**src/rtl/reg_wb_queue_pkg.sv**
```systemverilog
// Shared defaults and entry type for the register writeback queue.
// Forwarding is compiled in only when REG_WB_BYPASS_EN is defined.
package reg_wb_queue_pkg;

   localparam int REG_WB_DATA_W = 16;
   localparam int REG_WB_ADDR_W = 3;
   localparam int REG_WB_DEPTH  = 4;

   typedef struct packed {
      logic [REG_WB_ADDR_W-1:0] addr;
      logic [REG_WB_DATA_W-1:0] data;
   } wb_entry_t;

endpackage

```
**src/rtl/reg_wb_fwd_match.sv**
```systemverilog
// Youngest-match search over the occupied queue slots for one read port.
module reg_wb_fwd_match
   import reg_wb_queue_pkg::*;
#(
   parameter int DEPTH  = REG_WB_DEPTH,
   parameter int DATA_W = REG_WB_DATA_W,
   parameter int ADDR_W = REG_WB_ADDR_W
) (
   input  logic [$clog2(DEPTH)-1:0] rd_ptr,
   input  logic [$clog2(DEPTH):0]   count,
   input  logic [ADDR_W-1:0]        entry_addr [DEPTH],
   input  logic [DATA_W-1:0]        entry_data [DEPTH],
   input  logic [ADDR_W-1:0]        read_addr,
   input  logic [DATA_W-1:0]        read_data,
   output logic [DATA_W-1:0]        fwd_data
);

   localparam int PTR_W = $clog2(DEPTH);
   localparam int CNT_W = PTR_W + 1;

   logic [PTR_W-1:0] slot;

   // Walk oldest to youngest so the last hit (youngest) wins.
   always_comb begin
      fwd_data = read_data;
      slot     = '0;
      for (int unsigned i = 0; i < unsigned'(DEPTH); i++) begin
         slot = rd_ptr + PTR_W'(i);
         if ((CNT_W'(i) < count) && (entry_addr[slot] == read_addr)) begin
            fwd_data = entry_data[slot];
         end
      end
   end

endmodule

```
**src/rtl/reg_wb_queue.sv**
```systemverilog
// In-order writeback queue draining into the register file, with optional
// read forwarding of pending writes (define REG_WB_BYPASS_EN to enable).
module reg_wb_queue
   import reg_wb_queue_pkg::*;
#(
   parameter int DEPTH  = REG_WB_DEPTH,
   parameter int DATA_W = REG_WB_DATA_W,
   parameter int ADDR_W = REG_WB_ADDR_W
) (
   input  logic                     clk,
   input  logic                     rst,
   input  logic                     wb_valid,
   output logic                     wb_ready,
   input  logic [ADDR_W-1:0]        wb_addr,
   input  logic [DATA_W-1:0]        wb_data,
   input  logic                     wb_hold,
   output logic                     reg_write_en,
   output logic [ADDR_W-1:0]        reg_write_addr,
   output logic [DATA_W-1:0]        reg_write_data,
   input  logic [ADDR_W-1:0]        reg_read_addr1,
   input  logic [ADDR_W-1:0]        reg_read_addr2,
   input  logic [DATA_W-1:0]        reg_read_data1,
   input  logic [DATA_W-1:0]        reg_read_data2,
   output logic [DATA_W-1:0]        fwd_read_data1,
   output logic [DATA_W-1:0]        fwd_read_data2,
   output logic [$clog2(DEPTH):0]   pending_cnt,
   output logic                     empty
);

   localparam int PTR_W = $clog2(DEPTH);
   localparam int CNT_W = PTR_W + 1;

   logic [ADDR_W-1:0] mem_addr [DEPTH];
   logic [DATA_W-1:0] mem_data [DEPTH];
   logic [PTR_W-1:0]  rd_ptr;
   logic [PTR_W-1:0]  wr_ptr;
   logic [CNT_W-1:0]  count;
   logic              push;
   logic              pop;

   assign empty          = (count == '0);
   assign pending_cnt    = count;
   assign reg_write_en   = !rst && !empty && !wb_hold;
   assign wb_ready       = !rst && ((count < CNT_W'(DEPTH)) || reg_write_en);
   assign push           = wb_valid && wb_ready;
   assign pop            = reg_write_en;
   assign reg_write_addr = empty ? '0 : mem_addr[rd_ptr];
   assign reg_write_data = empty ? '0 : mem_data[rd_ptr];

   always_ff @(posedge clk) begin
      if (rst) begin
         rd_ptr <= '0;
         wr_ptr <= '0;
         count  <= '0;
      end else begin
         if (push) wr_ptr <= wr_ptr + 1'b1;
         if (pop)  rd_ptr <= rd_ptr + 1'b1;
         case ({push, pop})
            2'b10:   count <= count + 1'b1;
            2'b01:   count <= count - 1'b1;
            default: count <= count;
         endcase
      end
   end

   // Storage is never reset; occupancy is tracked solely by the count.
   always_ff @(posedge clk) begin
      if (push) begin
         mem_addr[wr_ptr] <= wb_addr;
         mem_data[wr_ptr] <= wb_data;
      end
   end

`ifdef REG_WB_BYPASS_EN
   reg_wb_fwd_match #(
      .DEPTH (DEPTH),
      .DATA_W(DATA_W),
      .ADDR_W(ADDR_W)
   ) u_fwd1 (
      .rd_ptr    (rd_ptr),
      .count     (count),
      .entry_addr(mem_addr),
      .entry_data(mem_data),
      .read_addr (reg_read_addr1),
      .read_data (reg_read_data1),
      .fwd_data  (fwd_read_data1)
   );

   reg_wb_fwd_match #(
      .DEPTH (DEPTH),
      .DATA_W(DATA_W),
      .ADDR_W(ADDR_W)
   ) u_fwd2 (
      .rd_ptr    (rd_ptr),
      .count     (count),
      .entry_addr(mem_addr),
      .entry_data(mem_data),
      .read_addr (reg_read_addr2),
      .read_data (reg_read_data2),
      .fwd_data  (fwd_read_data2)
   );
`else
   assign fwd_read_data1 = reg_read_data1;
   assign fwd_read_data2 = reg_read_data2;
`endif

endmodule

```
**config.mk**
```make
export PLATFORM = asap7
export DESIGN_NAME = reg_wb_queue
export DESIGN_NICKNAME = d
export VERILOG_FILES = /design/src/rtl/reg_wb_queue_pkg.sv /design/src/rtl/reg_wb_fwd_match.sv /design/src/rtl/reg_wb_queue.sv
export SDC_FILE = /design/constraint.sdc
export NUM_CORES = 1
export LEC_CHECK = 0
export BUFFER_PORTS_ARGS = -buffer_cell BUFx2_ASAP7_75t_R
export CORE_MARGIN = 1
export CORE_UTILIZATION = 33
export CORNER = TC
export CTS_CLUSTER_DIAMETER = 5
export DETAILED_ROUTE_END_ITERATION = 12
export GPL_ROUTABILITY_DRIVEN = 0
export PLACE_DENSITY = 0.54
export SETUP_SLACK_MARGIN = 20.0
export SYNTH_ARGS = -nofsm -noshare
export SYNTH_HDL_FRONTEND = slang
export SYNTH_HIERARCHICAL = 1
export SYNTH_MINIMUM_KEEP_SIZE = 0
export SYNTH_SLANG_ARGS = --single-unit
```
**constraint.sdc**
```tcl
# times in ps, capacitances in fF
create_clock -name clk -period 840 [get_ports clk]
set_clock_uncertainty 10 [all_clocks]
set_input_delay 210 -clock clk [delete_from_list [all_inputs] [get_ports clk]]
set_output_delay 210 -clock clk [all_outputs]
set_load 1 [all_outputs]
```
==> results.yml <==
job:
  maxCapViolations: 0
clock_tree:
  cts-hold-fix-buffers: 0
  cts_tree: "built"
  cts_max_level: 3
  clock-sinks: 85
  clk_pin_slew_ps: 23
  cts_setup_buffers: 0
  insertion_delay_ps: 63
  cts_buffer_depth: 2
  clockRootBuffer: "BUFx4"
  ctsResizeCount: 0
  numCtsBuffers: 9
synth:
  yosys-top-cells-count: "DFFHQNx1, INVx1, BUFx2"
  yosysMostFrequentCell: "DFFHQNx1"
  syn_avg_cell_area_um2: 0.1202
  async_flop_share: 0
  synth_area_leaders: "DFFHQNx1, AND4x1, BUFx2, OA211x2, OA21x2"
  synth_top_area_share: 0.3818
  syn_area_um2: 64.93
  syn_nets: 601
  ys_types: 28
  synth_top_cell_by_area: "DFFHQNx1"
  synthCells: 540
  ys_seq_area_frac: 0.3818
  synth_warnings: 32
  yosys_register_bits: 85
  synth_top_flop_cell: "DFFHQNx1"
layout:
  finalNonFillerCells: 623
  antenna_cells: 0
  finalNetCount: 580
  utilization: 0.3421
  area_growth_pct: 1.482
  drive_above_1_share: 0.3493
route:
  vias_per_cell: 7.528
  wire_per_inst_um: 2.358
  drt_iter0_drc: 116
  wl_m2_um: 580
  routed_wl_mm: 1.469
  wl_m4_um: 130
  m3WireLength_um: 682
  ant_nets: 0
  route.detailed.drc: 0
  drt_first_pass_iters: 3
  via_count: 4690
floorplan:
  ios: 118
  die_h_um: 16.03
  die_area_um2: 256.8
  initial_core_util: 0.3371
  rows: 51
  coreArea_um2: 192.6
  fp.dieW_um: 16.03
grt:
  overflow: 0
  grt_pass1_wl_mm: 2.272
  grt_use_total: 0.06942
  grt_max_degree: 61
  grt_pass1_vias: 4466
place:
  io_buffers: 47
  placed_cells: 610
  dpl.hpwl_um: 837.5
pwr:
  power_density_mw_per_mm2: 5088
  vdd_drop_max_v: 0.0009462
  power_w: 0.0003352
  p_leak_nw: 56.96
min_path:
  hp-class: "flop to flop"
timing:
  slew_headroom: 0.2660
  setup_viol: 0
  clock.fmax_ghz: 1.607
  finalHoldViolCount: 0
  rsz0062_at_grt: "false"
  tns_ps: 0
  final_max_slew_viol_count: 0
  fin_crit_sh: 0.7407
  period_needed_ps: 622.2
  max_slew.worst_pin.slew_ps: 234.9
setup_path:
  worstSetupEndpointType: "output pin"
  cp.arrival_ps: 402
  worstSetupPathType: "flop to output pin"
  cp.required_ps: 620
  cp-start-kind: "flop"
  crit_fanout: 20
outcome:
  status: "complete, no violations"
[final timing paths]
check,slack [ps],to,start,cells after the start
max,218,reg_write_data[12],flop,4
min,55,mem_addr[2][0],mem_addr[2][0],2
max reg2reg,348,mem_data[3][5],wr_ptr[1],3
min reg2reg,55,mem_addr[2][0],mem_addr[2][0],2
[per-layer routing]
metal / global-route usage / share of wire / vias up
M7: 0 / 0 / -
M3: 0.1316 / 0.46 / 237
M1: - / - / 1770
M2: 0.1557 / 0.39 / 2575
M5: 0.03218 / 0.050 / 8
M4: 0.01966 / 0.088 / 100
M6: 0.0009790 / 0.00068 / 0
[per-stage QoR]
step / setup slack [ps] / hold WS, ps / cell area [um2]
after floorplan: 347.8 / 53.64 / 64.92
after global placement: 263.1 / 54.85 / 64.24
after detailed placement: 261.5 / 54.95 / 64.24
after CTS: 213.4 / 55.28 / 65.89
after global routing: 197.8 / 57.87 / 65.89
final: 217.8 / 55.34 / 65.89
[final cells by class]
type / count / area (um2)
Multi-Input combinational cell: 288 / 28.91
Clock buffer: 13 / 1.648
Sequential cell: 85 / 24.83
Timing Repair Buffer: 48 / 3.514
Fill cell: 951 / 126.7
Inverter: 87 / 4.010
Tap cell: 102 / 2.974
[worst max-delay path, stage by stage (launching register included)]
cell and delay (ps):
DFFHQNx1 116, INVx1 98, OA211x2 76, OA21x2 27, BUFx2 20
[power by group]
group          internal, W  switching (W)  total (W)
registers         0.000163      0.0000171   0.000180
clock network    0.0000364      0.0000392  0.0000756
logic            0.0000453      0.0000346  0.0000798
[registers in the layout, summed over array words and instances (netlist names), named ones only]
register	flops
mem_data	64
wr_ptr	2
rd_ptr	2
pending_cnt	3
mem_addr	12
[cells by family after synthesis]
family,Yosys count,synth area share
and+or+nand+nor,139,0.2055
DFF,85,0.3818
buffers and inverters,167,0.1729
AOI/OAI and AO/OA,147,0.2347
xor gates and xnor gates,2,0.005165
[cells in the final DEF (no fill, tap or decap), types with 2 or more instances in the layout]
cell	count
AND2x2	3
AND3x1	3
AND4x1	60
AO21x1	38
AO21x2	23
BUFx10	3
BUFx2	47
BUFx4	9
DFFHQNx1	82
DFFHQNx2	3
INVx1	81
INVx3	4
INVx4	2
NAND2x1	41
OA211x2	39
OA21x2	41
OAI21x1	2
OR2x2	2
OR3x1	8
OR3x2	2
OR4x1	19
Power figures use the tool's default switching activity.
